`config.mk`:
```
export PLATFORM = ihp-sg13g2
export DESIGN_NAME = ps2_teclado_rx_flat
export DESIGN_NICKNAME = d
export VERILOG_FILES = /design/src/rtl/ps2_teclado_pkg.sv /design/src/rtl/ps2_teclado_rx_if.sv /design/src/rtl/ps2_filtro_flanco.sv /design/src/rtl/ps2_teclado_rx.sv /design/src/flat_wrapper.sv
export SDC_FILE = /design/constraint.sdc
export NUM_CORES = 1
export LEC_CHECK = 0
export BUFFER_PORTS_ARGS = -buffer_cell sg13g2_buf_2
export CORE_MARGIN = 25
export CORE_UTILIZATION = 55
export CTS_BUF_LIST = sg13g2_buf_4 sg13g2_buf_8
export DETAILED_ROUTE_END_ITERATION = 7
export PLACE_DENSITY = 0.73
export SLEW_MARGIN = 20
export SYNTH_ARGS = -nofsm -noshare
export SYNTH_HDL_FRONTEND = slang
export SYNTH_SLANG_ARGS = --single-unit
```
`constraint.sdc`:
```
create_clock -name clk_i -period 3.1 [get_ports clk_i]
set_clock_uncertainty 0.1 [all_clocks]
set_input_delay 0.465 -clock clk_i [delete_from_list [all_inputs] [get_ports clk_i]]
set_output_delay 0.465 -clock clk_i [all_outputs]
set_load 0.05 [all_outputs]
```
`src/rtl/ps2_teclado_pkg.sv`:
```
// ps2_teclado_pkg
// Shared constants for the PS/2 keyboard receiver:
//   - scan-code set 2 values of the keys the command FSM cares about
//   - 8-bit command codes driven onto datotec
//   - frame FSM state encodings and the scan-code -> command map
package ps2_teclado_pkg;

  // Scan codes (set 2)
  localparam logic [7:0] SC_I     = 8'h43;
  localparam logic [7:0] SC_B     = 8'h32;
  localparam logic [7:0] SC_A     = 8'h1C;
  localparam logic [7:0] SC_C     = 8'h21;
  localparam logic [7:0] SC_D     = 8'h23;
  localparam logic [7:0] SC_ENTER = 8'h5A;
  localparam logic [7:0] SC_BREAK = 8'hF0;
  localparam logic [7:0] SC_EXT   = 8'hE0;

  // Command codes understood by the downstream FSM
  localparam logic [7:0] CMD_INICIO    = 8'b1000_0000;
  localparam logic [7:0] CMD_IGN       = 8'b1100_0001;
  localparam logic [7:0] CMD_PRES      = 8'b1000_1000;
  localparam logic [7:0] CMD_TEMP_ALTA = 8'b1100_0110;
  localparam logic [7:0] CMD_TEMP_BAJA = 8'b1010_0001;
  localparam logic [7:0] CMD_ENTER     = 8'b1111_1110;
  localparam logic [7:0] CMD_IDLE      = 8'h00;

  // Frame FSM state encodings
  typedef logic [1:0] estado_t;
  localparam estado_t ST_IDLE   = 2'd0;
  localparam estado_t ST_DATA   = 2'd1;
  localparam estado_t ST_PARITY = 2'd2;
  localparam estado_t ST_STOP   = 2'd3;

  // Make code -> command; CMD_IDLE means "not a command key".
  function automatic logic [7:0] map_scan(input logic [7:0] sc);
    logic [7:0] cmd;
    case (sc)
      SC_I:     cmd = CMD_INICIO;
      SC_B:     cmd = CMD_IGN;
      SC_A:     cmd = CMD_PRES;
      SC_C:     cmd = CMD_TEMP_ALTA;
      SC_D:     cmd = CMD_TEMP_BAJA;
      SC_ENTER: cmd = CMD_ENTER;
      default:  cmd = CMD_IDLE;
    endcase
    return cmd;
  endfunction

endpackage

```
`src/rtl/ps2_teclado_rx_if.sv`:
```
// ps2_teclado_rx_if
// Bundle between the PS/2 connector side, the receiver and the command FSM.
//   ps2c_i / ps2d_i : raw PS/2 clock and data (asynchronous to clk_i)
//   datotec_o       : command code, CMD_IDLE (8'h00) when nothing to report
//   valid_o         : one-cycle strobe, high exactly when datotec_o != 8'h00
//   err_o           : one-cycle strobe on start/parity/stop/timeout error
//   dbg_state, dbg_brk, dbg_ext : frame FSM state and decode flags
//
// Handshake: valid_o is a pure strobe with no ready/backpressure. The
// consumer must take datotec_o in the single cycle valid_o is high; the
// PS/2 keyboard cannot be stalled, so there is nothing to hold it against.
interface ps2_teclado_rx_if;
  import ps2_teclado_pkg::*;

  logic       ps2c_i;
  logic       ps2d_i;
  logic [7:0] datotec_o;
  logic       valid_o;
  logic       err_o;
  estado_t    dbg_state;
  logic       dbg_brk;
  logic       dbg_ext;

  // master: keyboard/connector side plus the command consumer
  modport master (
    output ps2c_i, ps2d_i,
    input  datotec_o, valid_o, err_o, dbg_state, dbg_brk, dbg_ext
  );

  // slave: the receiver itself
  modport slave (
    input  ps2c_i, ps2d_i,
    output datotec_o, valid_o, err_o, dbg_state, dbg_brk, dbg_ext
  );
endinterface

```
`src/rtl/ps2_filtro_flanco.sv`:
```
// ps2_filtro_flanco
// Conditions one raw PS/2 line: 2-FF synchronizer, then a stable-sample
// filter that only changes the output level after FILTER_LEN consecutive
// synchronized samples disagree with it, then a falling-edge detector.
//   clk_i, rst_i : system clock, async active-high reset
//   raw          : asynchronous input line
//   level        : filtered level (1 in reset, the PS/2 idle level)
//   fall         : high for the one cycle in which level has just gone 1->0
module ps2_filtro_flanco #(
  parameter int unsigned FILTER_LEN = 8
) (
  input  logic clk_i,
  input  logic rst_i,
  input  logic raw,
  output logic level,
  output logic fall
);

  localparam int unsigned CW = (FILTER_LEN > 1) ? $clog2(FILTER_LEN) : 1;

  logic          sync1;
  logic          sync2;
  logic          lvl_q;
  logic          lvl_d1;
  logic [CW-1:0] cnt;

  always_ff @(posedge clk_i or posedge rst_i) begin
    if (rst_i) begin
      sync1  <= 1'b1;
      sync2  <= 1'b1;
      lvl_q  <= 1'b1;
      lvl_d1 <= 1'b1;
      cnt    <= '0;
    end else begin
      sync1  <= raw;
      sync2  <= sync1;
      lvl_d1 <= lvl_q;
      // cnt holds how many disagreeing samples have been seen in a row;
      // the FILTER_LEN-th one flips the level.
      if (sync2 == lvl_q) begin
        cnt <= '0;
      end else if (cnt == CW'(FILTER_LEN - 1)) begin
        lvl_q <= sync2;
        cnt   <= '0;
      end else begin
        cnt <= cnt + 1'b1;
      end
    end
  end

  assign level = lvl_q;
  assign fall  = lvl_d1 & ~lvl_q;

endmodule

```
`src/rtl/ps2_teclado_rx.sv`:
```
// ps2_teclado_rx
// PS/2 keyboard receiver feeding the keyboard-command FSM. Frames are
// checked for start/parity/stop, break (F0) and extended (E0) prefixes are
// filtered out, and the six accepted make codes become one-cycle command
// codes on datotec_o.
//   clk_i : system clock
//   rst_i : asynchronous active-high reset; discards any partial frame
//   bus   : ps2_teclado_rx_if.slave (raw PS/2 lines in; datotec_o,
//           valid_o, err_o and FSM debug state out)
// Parameters:
//   FILTER_LEN  : stable samples needed before a filtered line changes
//   TIMEOUT_CYC : max clk_i cycles between ps2c falls inside a frame
module ps2_teclado_rx
  import ps2_teclado_pkg::*;
#(
  parameter int unsigned FILTER_LEN  = 8,
  parameter int unsigned TIMEOUT_CYC = 100000
) (
  input logic              clk_i,
  input logic              rst_i,
  ps2_teclado_rx_if.slave  bus
);

  localparam int unsigned TW = $clog2(TIMEOUT_CYC + 1);

  logic          c_fall;
  logic          d_level;
  logic          unused_c_level;
  logic          unused_d_fall;

  estado_t       state;
  logic [2:0]    bit_cnt;
  logic [7:0]    shreg;
  logic          par_q;
  logic [TW-1:0] to_cnt;
  logic          brk;
  logic          ext;
  logic [7:0]    datotec_q;
  logic          valid_q;
  logic          err_q;

  logic          frame_good;
  logic          byte_rdy;
  logic          to_hit;
  logic [7:0]    cmd;

  ps2_filtro_flanco #(.FILTER_LEN(FILTER_LEN)) u_filtro_c (
    .clk_i (clk_i),
    .rst_i (rst_i),
    .raw   (bus.ps2c_i),
    .level (unused_c_level),
    .fall  (c_fall)
  );

  ps2_filtro_flanco #(.FILTER_LEN(FILTER_LEN)) u_filtro_d (
    .clk_i (clk_i),
    .rst_i (rst_i),
    .raw   (bus.ps2d_i),
    .level (d_level),
    .fall  (unused_d_fall)
  );

  // byte_rdy is combinational so the registered command lands in the
  // cycle right after the stop-bit fall. The timeout only fires in a cycle
  // without a fall, which keeps it exclusive with byte_rdy.
  always_comb begin
    frame_good = d_level & (^{shreg, par_q});
    byte_rdy   = (state == ST_STOP) & c_fall & frame_good;
    to_hit     = (state != ST_IDLE) & ~c_fall & (to_cnt == TW'(TIMEOUT_CYC - 1));
    cmd        = map_scan(shreg);
  end

  // Frame FSM
  always_ff @(posedge clk_i or posedge rst_i) begin
    if (rst_i) begin
      state   <= ST_IDLE;
      bit_cnt <= '0;
      shreg   <= '0;
      par_q   <= 1'b0;
      to_cnt  <= '0;
      err_q   <= 1'b0;
    end else begin
      err_q <= 1'b0;

      if ((state == ST_IDLE) || c_fall) to_cnt <= '0;
      else                              to_cnt <= to_cnt + 1'b1;

      case (state)
        ST_IDLE: begin
          if (c_fall) begin
            if (!d_level) begin
              state   <= ST_DATA;
              bit_cnt <= '0;
            end else begin
              err_q <= 1'b1;
            end
          end
        end
        ST_DATA: begin
          if (c_fall) begin
            shreg   <= {d_level, shreg[7:1]};
            bit_cnt <= bit_cnt + 1'b1;
            if (bit_cnt == 3'd7) state <= ST_PARITY;
          end
        end
        ST_PARITY: begin
          if (c_fall) begin
            par_q <= d_level;
            state <= ST_STOP;
          end
        end
        default: begin
          if (c_fall) begin
            state <= ST_IDLE;
            if (!frame_good) err_q <= 1'b1;
          end
        end
      endcase

      if (to_hit) begin
        state <= ST_IDLE;
        err_q <= 1'b1;
      end
    end
  end

  // Decode: prefixes only set flags; a byte following F0 is a release.
  always_ff @(posedge clk_i or posedge rst_i) begin
    if (rst_i) begin
      brk       <= 1'b0;
      ext       <= 1'b0;
      datotec_q <= CMD_IDLE;
      valid_q   <= 1'b0;
    end else begin
      datotec_q <= CMD_IDLE;
      valid_q   <= 1'b0;
      if (byte_rdy) begin
        if (shreg == SC_BREAK) begin
          brk <= 1'b1;
        end else if (shreg == SC_EXT) begin
          ext <= 1'b1;
        end else if (brk) begin
          brk <= 1'b0;
          ext <= 1'b0;
        end else begin
          ext       <= 1'b0;
          datotec_q <= cmd;
          valid_q   <= (cmd != CMD_IDLE);
        end
      end
    end
  end

  assign bus.datotec_o = datotec_q;
  assign bus.valid_o   = valid_q;
  assign bus.err_o     = err_q;
  assign bus.dbg_state = state;
  assign bus.dbg_brk   = brk;
  assign bus.dbg_ext   = ext;

endmodule

```
`src/flat_wrapper.sv`:
```
// flat-port wrapper written by rule: the top's interface ports become plain ports
module ps2_teclado_rx_flat import ps2_teclado_pkg::*;
#(
  parameter int unsigned FILTER_LEN  = 8,
  parameter int unsigned TIMEOUT_CYC = 100000
)
  (clk_i, rst_i, bus_ps2c_i, bus_ps2d_i, bus_datotec_o, bus_valid_o, bus_err_o, bus_dbg_state, bus_dbg_brk, bus_dbg_ext);
  ps2_teclado_rx_if bus_i ();
  input logic clk_i;
  input logic rst_i;
  input wire logic [$bits(bus_i.ps2c_i)-1:0] bus_ps2c_i;
  input wire logic [$bits(bus_i.ps2d_i)-1:0] bus_ps2d_i;
  output wire logic [$bits(bus_i.datotec_o)-1:0] bus_datotec_o;
  output wire logic [$bits(bus_i.valid_o)-1:0] bus_valid_o;
  output wire logic [$bits(bus_i.err_o)-1:0] bus_err_o;
  output wire logic [$bits(bus_i.dbg_state)-1:0] bus_dbg_state;
  output wire logic [$bits(bus_i.dbg_brk)-1:0] bus_dbg_brk;
  output wire logic [$bits(bus_i.dbg_ext)-1:0] bus_dbg_ext;
  assign bus_i.ps2c_i = bus_ps2c_i;
  assign bus_i.ps2d_i = bus_ps2d_i;
  assign bus_datotec_o = bus_i.datotec_o;
  assign bus_valid_o = bus_i.valid_o;
  assign bus_err_o = bus_i.err_o;
  assign bus_dbg_state = bus_i.dbg_state;
  assign bus_dbg_brk = bus_i.dbg_brk;
  assign bus_dbg_ext = bus_i.dbg_ext;
  ps2_teclado_rx #(.FILTER_LEN(FILTER_LEN), .TIMEOUT_CYC(TIMEOUT_CYC)) u_core (.clk_i(clk_i), .rst_i(rst_i), .bus(bus_i));
endmodule
```
==> flow_summary_export.csv, run 1 <==
group,metric,value,unit
status,status,"finished clean",
critical_path,r2r-start,"u_core.shreg[4]$_DFFE_PP0P_",
layout,nNetsFinal,298,
timing,fin_crit_sh,47.0,%
layout,final_cell_mix,"54 x dfrbpq_1, 32 x nor2_1, 22 x nand2_1",
timing,setup_ws,1.64,ns
global_route,grt_pass1_wl,11100,µm
critical_path,critPathArrivalTime,1.45,ns
timing,max_freq,0.686,GHz
clock_network,cts-root-buf,"buf_4",
critical_path,r2r_slack,1.64,ns
drt,drt_wl_total,6550,µm
global_route,gr-total-overflow,0,
clock_network,cts_hold_buf,0,
critical_path,crit_fanout,8,
drt,drt-initial-drc-count,125,
drt,drtAntennaViolNets,0,
clock_network,cts_sinks,54,
drt,dr.pass1.iters,4,
place,finalWeightedCongestion,0.532,
clock_network,clock_path_buffers,2,
clock_network,cts_setup_buffers,0,
critical_path,reg2reg_depth,5,
global_route,grt_usage,4.82,%
critical_path,cp.required,3.09,ns
layout,n_antenna_cell,0,
floorplanning,die_w,143,µm
yosys,syn_nets,263,
layout,final_common_cell,"dfrbpq_1",
global_route,grt_antenna_before_repair,0,
floorplanning,dieArea,20500,µm²
timing,relSlewSlack,86.2,%
power,peakVddDrop,1.75,mV
critical_path,critPathMaxStageDelay,0.28,ns
critical_path,rr_endpoint,"u_core.bus.datotec_o[7]$_DFF_PP0_",
place,port_buffers,17,
timing,rsz0062_at_grt,"no",
yosys,ys_ff_latch,54,
min_path,hold_end,"u_core.u_filtro_d.sync2$_DFF_PP1_",
critical_path,slowest_stage,"mux2_2",
place,dpl.hpwl,4950,µm
run,cap_violations,0,
yosys,synthFlopType,"dfrbpq_1",
yosys,synth.distinct_cells,30,
floorplanning,ios,18,
power,leakage,0.224,µW
critical_path,path_buf_inv,0,
global_route,grt_max_degree,9,
layout,final_util,60.8,%
drt,drc,0,
floorplanning,tapCellCount,0,
min_path,worstHoldPathCells,0,
yosys,seq_area_frac_synth,55.6,%
yosys,syn_area,4760,µm²
timing,timing.hold.ws,0.0980,ns
floorplanning,rows,24,
timing,maxSlewViolCount,0,
floorplanning,initial_core_util,56.9,%
min_path,hold_class,"register to register",
clock_network,cts_buffers,9,
layout,area_growth,6.75,%
timing,finalHoldViolations,0,
clock_network,htree_levels,3,
drt,num_vias,1739,
critical_path,cp-end-kind,"register",
layout,drive_gt1_share,11.2,%
clock_network,clk_latency,0.23,ns
drt,routed_via_density,5.91,
clock_network,path_clk_slew,0.05,ns
timing,period_needed,1.46,ns
critical_path,cp-start-kind,"register",
critical_path,critPathTopFamily,"simple AND/OR/NAND/NOR gates",
critical_path,worstSetupPathType,"register to register",
clock_network,cts_tree,"done",
drt,drt-wirelength-per-cell,22.3,µm
min_path,hp-start,"u_core.u_filtro_d.sync1$_DFF_PP1_",
yosys,syn_avg_cell_area,18.4,µm²
floorplanning,die_h,143,µm
global_route,grt_pass1_vias,1890,
clock_network,cts.repair.resized,0,
power,powerDensity,286,nW/µm²
floorplanning,core_region_area,8360,µm²
timing,max_slew.worst_pin.slew,0.347,ns
critical_path,crit_chain,"nor2b_1 > nor2_1 > xnor2_1 > mux2_2 > nor3_1",
timing,tns,0,ns
place,pre_cts_ws,1.55,ns
yosys,postSynthCellCount,259,
yosys,yosysWarnings,1,
timing,finalSetupViolCount,0,
timing,drv_fanout,0,
-- synthesized netlist by cell type (2+ instances only) --
library cell | instances | share of area (%)
buf_1 | 5 | 0.76
nor2_1 | 32 | 4.9
mux2_2 | 4 | 1.7
a21oi_1 | 5 | 0.95
inv_1 | 13 | 1.5
a22oi_1 | 4 | 0.91
nor3_1 | 15 | 2.9
nand3_1 | 10 | 1.9
xor2_1 | 12 | 3.7
nor4_2 | 2 | 0.91
nand2_1 | 22 | 3.4
xnor2_1 | 17 | 5.2
nand4_1 | 5 | 1.1
nand2b_1 | 7 | 1.3
dfrbpq_1 | 54 | 56
and2_1 | 6 | 1.1
mux2_1 | 10 | 3.8
a21o_1 | 3 | 0.80
and4_1 | 2 | 0.61
nor2b_1 | 8 | 1.5
and3_1 | 2 | 0.53
o21ai_1 | 8 | 1.5
nor4_1 | 6 | 1.4
-- flip-flops by register name, indices dropped and copies added, names as in the netlist, 2 cells and up --
register,flops
u_core.to_cnt,17
u_core.bit_cnt,3
u_core.bus.dbg_state,2
u_core.u_filtro_d.cnt,3
u_core.bus.datotec_o,7
u_core.u_filtro_c.cnt,3
u_core.shreg,8
-- routing by layer --
| metal | vias to the layer above | routed length, µm | GRT usage [%] |
|---|---|---|---|
| Metal1 | 988 | - | - |
| Metal2 | 735 | 3580 | 12.6 |
| Metal3 | 16 | 2830 | 7.32 |
| Metal4 | 0 | 144 | 0 |
| Metal5 | - | 0 | 0 |
-- power breakdown --
| group | switching, µW | total, µW | internal, µW |
|---|---|---|---|
| registers | 35.7 | 1060 | 1020 |
| logic | 88.7 | 145 | 56.1 |
| clock network | 138 | 247 | 109 |
| total | 262 | 1450 | 1190 |
-- per-stage QoR --
| step | instances | instance area (µm²) | power [µW] |
|---|---|---|---|
| detailed placement | 283 | 4940 | 1220 |
| global placement | 283 | 4940 | 1220 |
| floorplan | 259 | 4760 | 1180 |
| finish | 294 | 5080 | 1450 |
| CTS | 294 | 5080 | 1470 |
| global route | 294 | 5080 | 1510 |
-- final cells by class --
| type | instances | area [µm²] |
|---|---|---|
| multi-input cells | 184 | 1960 |
| clock inverters | 2 | 10.9 |
| repair buffers | 32 | 263 |
| inverters | 13 | 70.8 |
| fillers | 444 | 3280 |
| clock buffers | 9 | 131 |
| flip-flops and latches | 54 | 2650 |
-- cell families after synthesis --
logic type	share of synthesized area (%)
multiplexers	5.49
flip-flops	55.6
AND/OR/NAND/NOR	22.7
AO/OA/AOI/OAI	4.19
XOR/XNOR	8.84
buffers and inverters	3.24
-- worst max path at each step --
stage                                start                                end  slack (ns)  cells past startpoint
6_report       u_core.shreg[4]$_DFFE_PP0P_  u_core.bus.datotec_o[7]$_DFF_PP0_        1.64                      5
5_1_grt        u_core.shreg[4]$_DFFE_PP0P_  u_core.bus.datotec_o[7]$_DFF_PP0_        1.53                      5
4_1_cts        u_core.shreg[4]$_DFFE_PP0P_  u_core.bus.datotec_o[7]$_DFF_PP0_        1.65                      5
3_5_place_dp                         rst_i  u_core.bus.datotec_o[7]$_DFF_PP0_        1.55                      5
3_3_place_gp                         rst_i  u_core.bus.datotec_o[3]$_DFF_PP0_        1.58                      5
2_1_floorplan                        rst_i      u_core.bit_cnt[0]$_DFFE_PP0P_        1.38                      1
Power figures use the tool's default switching activity.
==> run 2: changes to the inputs <==
Settings changed: ABC_AREA set to 1, PLACE_DENSITY 0.73 to 0.74.
Clock period 3.1 ns to 1.4 ns, I/O delays scaled along.
==> run 2 against run 1 <==
Net effect: clock-buffer cell count stayed put; synthesized area is 6.7% lower; register-to-register slack worse by 1.7 ns; the run now ends with setup timing unresolved; die area is 4.4% lower; highest routed layer unchanged; critical path type unchanged; cell count is 19% higher; sequential share of layout area is 1.1 points lower; core utilization is 6.2 points higher; setup slack worse by 1.7 ns.
==> flow_summary_export.csv, run 2 <==
group,metric,value,unit
place,dp_cells,315,
yosys,yosysMostFrequentCell,"dfrbpq_1",
critical_path,cp-end-kind,"register",
layout,final_cell_mix,"51 x dfrbpq_1, 45 x nor2_1, 44 x buf_1",
place,dpl.hpwl,4800,µm
floorplanning,dieArea,19600,µm²
drt,drc,0,
floorplanning,ios,18,
global_route,grt_usage,4.77,%
floorplanning,die_w,140,µm
timing,drv_fanout,0,
timing,relSlewSlack,91.6,%
critical_path,slowest_stage,"dfrbpq_2",
timing,rsz0062_at_grt,"yes",
critical_path,crit_chain,"inv_4 > nor3_2 > nand4_1 > nor3_2 > nand4_1 > nor3_2 > nand3_1 > nand2b_2 > nor2b_2",
critical_path,crit_fanout,4,
critical_path,critPathMaxStageDelay,0.21,ns
power,leakage,0.183,µW
timing,finalHoldViolations,0,
clock_network,cts_buffers,9,
drt,num_vias,1893,
global_route,grt_pass1_vias,1937,
yosys,yosysTopAreaCell,"dfrbpq_1",
power,peakVddDrop,5.42,mV
status,status,"finished, violations left",
layout,n_antenna_cell,0,
timing,maxSlewViolCount,0,
layout,layout.cells.non_filler,351,
layout,top_register,"u_core.to_cnt",
timing,finalSetupViolCount,5,
drt,drt_wl_total,6440,µm
yosys,synth_area_leaders,"dfrbpq_1 60%, nor2_1 8.0%, nand2_1 6.2%",
power,power,4090,µW
yosys,syn_area,4440,µm²
run,cap_violations,0,
global_route,grt_pass1_wl,10800,µm
global_route,grt_max_degree,9,
place,port_buffers,17,
yosys,seq_area_frac_synth,59.5,%
yosys,postSynthCellCount,274,
yosys,synthTopCellsByCount,"54 x dfrbpq_1, 49 x nor2_1, 41 x inv_1",
drt,drtAntennaViolNets,0,
yosys,synthFlopType,"dfrbpq_1",
drt,routed_via_density,5.39,
timing,setup_ws,-0.0842,ns
power,powerDensity,787,nW/µm²
yosys,synth.distinct_cells,22,
clock_network,htree_levels,3,
yosys,yosysWarnings,1,
drt,dr.pass1.iters,4,
global_route,gr-total-overflow,0,
floorplanning,die_h,140,µm
yosys,syn_avg_cell_area,16.2,µm²
timing,max_slew.worst_pin.slew,0.209,ns
drt,drt-initial-drc-count,123,
timing,max_freq,0.674,GHz
yosys,synth_top_cell_area_share,59.5,%
clock_network,cts_tree,"done",
yosys,ys_ff_latch,54,
global_route,grt_antenna_before_repair,0,
layout,drive_gt1_share,16.2,%
timing,period_needed,1.48,ns
clock_network,cts_sinks,54,
layout,nNetsFinal,355,
floorplanning,tapCellCount,0,
layout,largest_reg_flops,17,
clock_network,path_clk_slew,0.05,ns
floorplanning,rows,23,
floorplanning,initial_core_util,57.2,%
clock_network,cts-root-buf,"buf_4",
layout,final_common_cell,"dfrbpq_1",
critical_path,worstSetupPathType,"register to register",
floorplanning,core_region_area,7760,µm²
drt,drt-wirelength-per-cell,18.3,µm
status,violations,"setup timing",
critical_path,cpMostUsedCell,"nor3_2",
timing,fin_crit_sh,106,%
layout,area_growth,17.0,%
clock_network,clock_path_buffers,2,
critical_path,cp.required,1.41,ns
critical_path,cp-start-kind,"register",
clock_network,clk_latency,0.23,ns
min_path,hold_class,"register to register",
place,finalWeightedCongestion,0.502,
critical_path,critPathArrivalTime,1.50,ns
place,pre_cts_ws,-0.0785,ns
yosys,syn_nets,278,
## run 2: routing by layer
metal	global-route usage (%)	routed length [µm]	vias to the layer above
Metal5	0	0	-
Metal2	12.0	3510	807
Metal1	-	-	1064
Metal4	0	87	0
Metal3	7.63	2840	22
## run 2: repair_timing
| item | CTS | global route |
|---|---|---|
| endpoints found under the hold margin | 2 | 0 |
| pin swaps | 1 | 8 |
| hold buffers | 2 | 0 |
| gates resized for setup | 7 | 13 |
| endpoints found under the setup margin | 9 | 21 |
| setup buffers | 17 | 8 |
## run 2: area by class of cell
type | count | area (µm²)
repair buffers | 70 | 570
inverters | 41 | 232
clock inverters | 2 | 10.9
multi-input cells | 175 | 1610
flip-flops and latches | 54 | 2650
clock buffers | 9 | 131
fillers | 388 | 2560
## run 2: power by group
group	switching [µW]	internal [µW]
Sequential	131	2480
Clock	301	241
Combinational	583	356
Total	1010	3080
## run 2: kinds of logic (layout without fill, tap and decap cells)
group	count (synthesis)	after routing	share of synthesized area, %
and+or+nand+nor	140	140	26.3
DFF	54	54	59.5
buffers and inverters	45	122	5.68
AOI/OAI and AO/OA	24	24	4.94
xor gates and xnor gates	11	11	3.59
## run 2: critical path, delay by kind of cell, from the launching register on
kind	cells	cell delay, ns
simple gates	8	1.02
flops	1	0.21
buf+inv	1	0.03
## run 2: through the flow
step	hold WS [ns]	utilization, %	setup TNS [ns]	instance area [µm²]
2_1_floorplan	0.0836	-	-0.130	4450
3_3_place_gp	0.0860	61.6	0	4780
3_5_place_dp	0.0859	61.6	-0.126	4780
4_1_cts	0.0985	65.7	-0.0699	5100
5_1_grt	0.107	67.0	-1.04	5200
6_report	0.0968	67.0	-0.289	5200
## run 2: path summary, 6_finish.rpt
check,slack [ns],end,startpoint,depth (start not counted)
min in group asynchronous,0.14,u_core.bus.dbg_ext$_DFFE_PP0P_,rst_i,2
max in group asynchronous,0.70,u_core.to_cnt[14]$_DFF_PP0_,rst_i,4
worst min register to register,0.1,u_core.u_filtro_c.sync2$_DFF_PP1_,u_core.u_filtro_c.sync1$_DFF_PP1_,0
worst max-delay path,-0.08,u_core.to_cnt[16]$_DFF_PP0_,u_core.to_cnt[2]$_DFF_PP0_,9
worst max register to register,-0.08,u_core.to_cnt[16]$_DFF_PP0_,u_core.to_cnt[2]$_DFF_PP0_,9
worst min-delay path,0.1,u_core.u_filtro_c.sync2$_DFF_PP1_,u_core.u_filtro_c.sync1$_DFF_PP1_,0
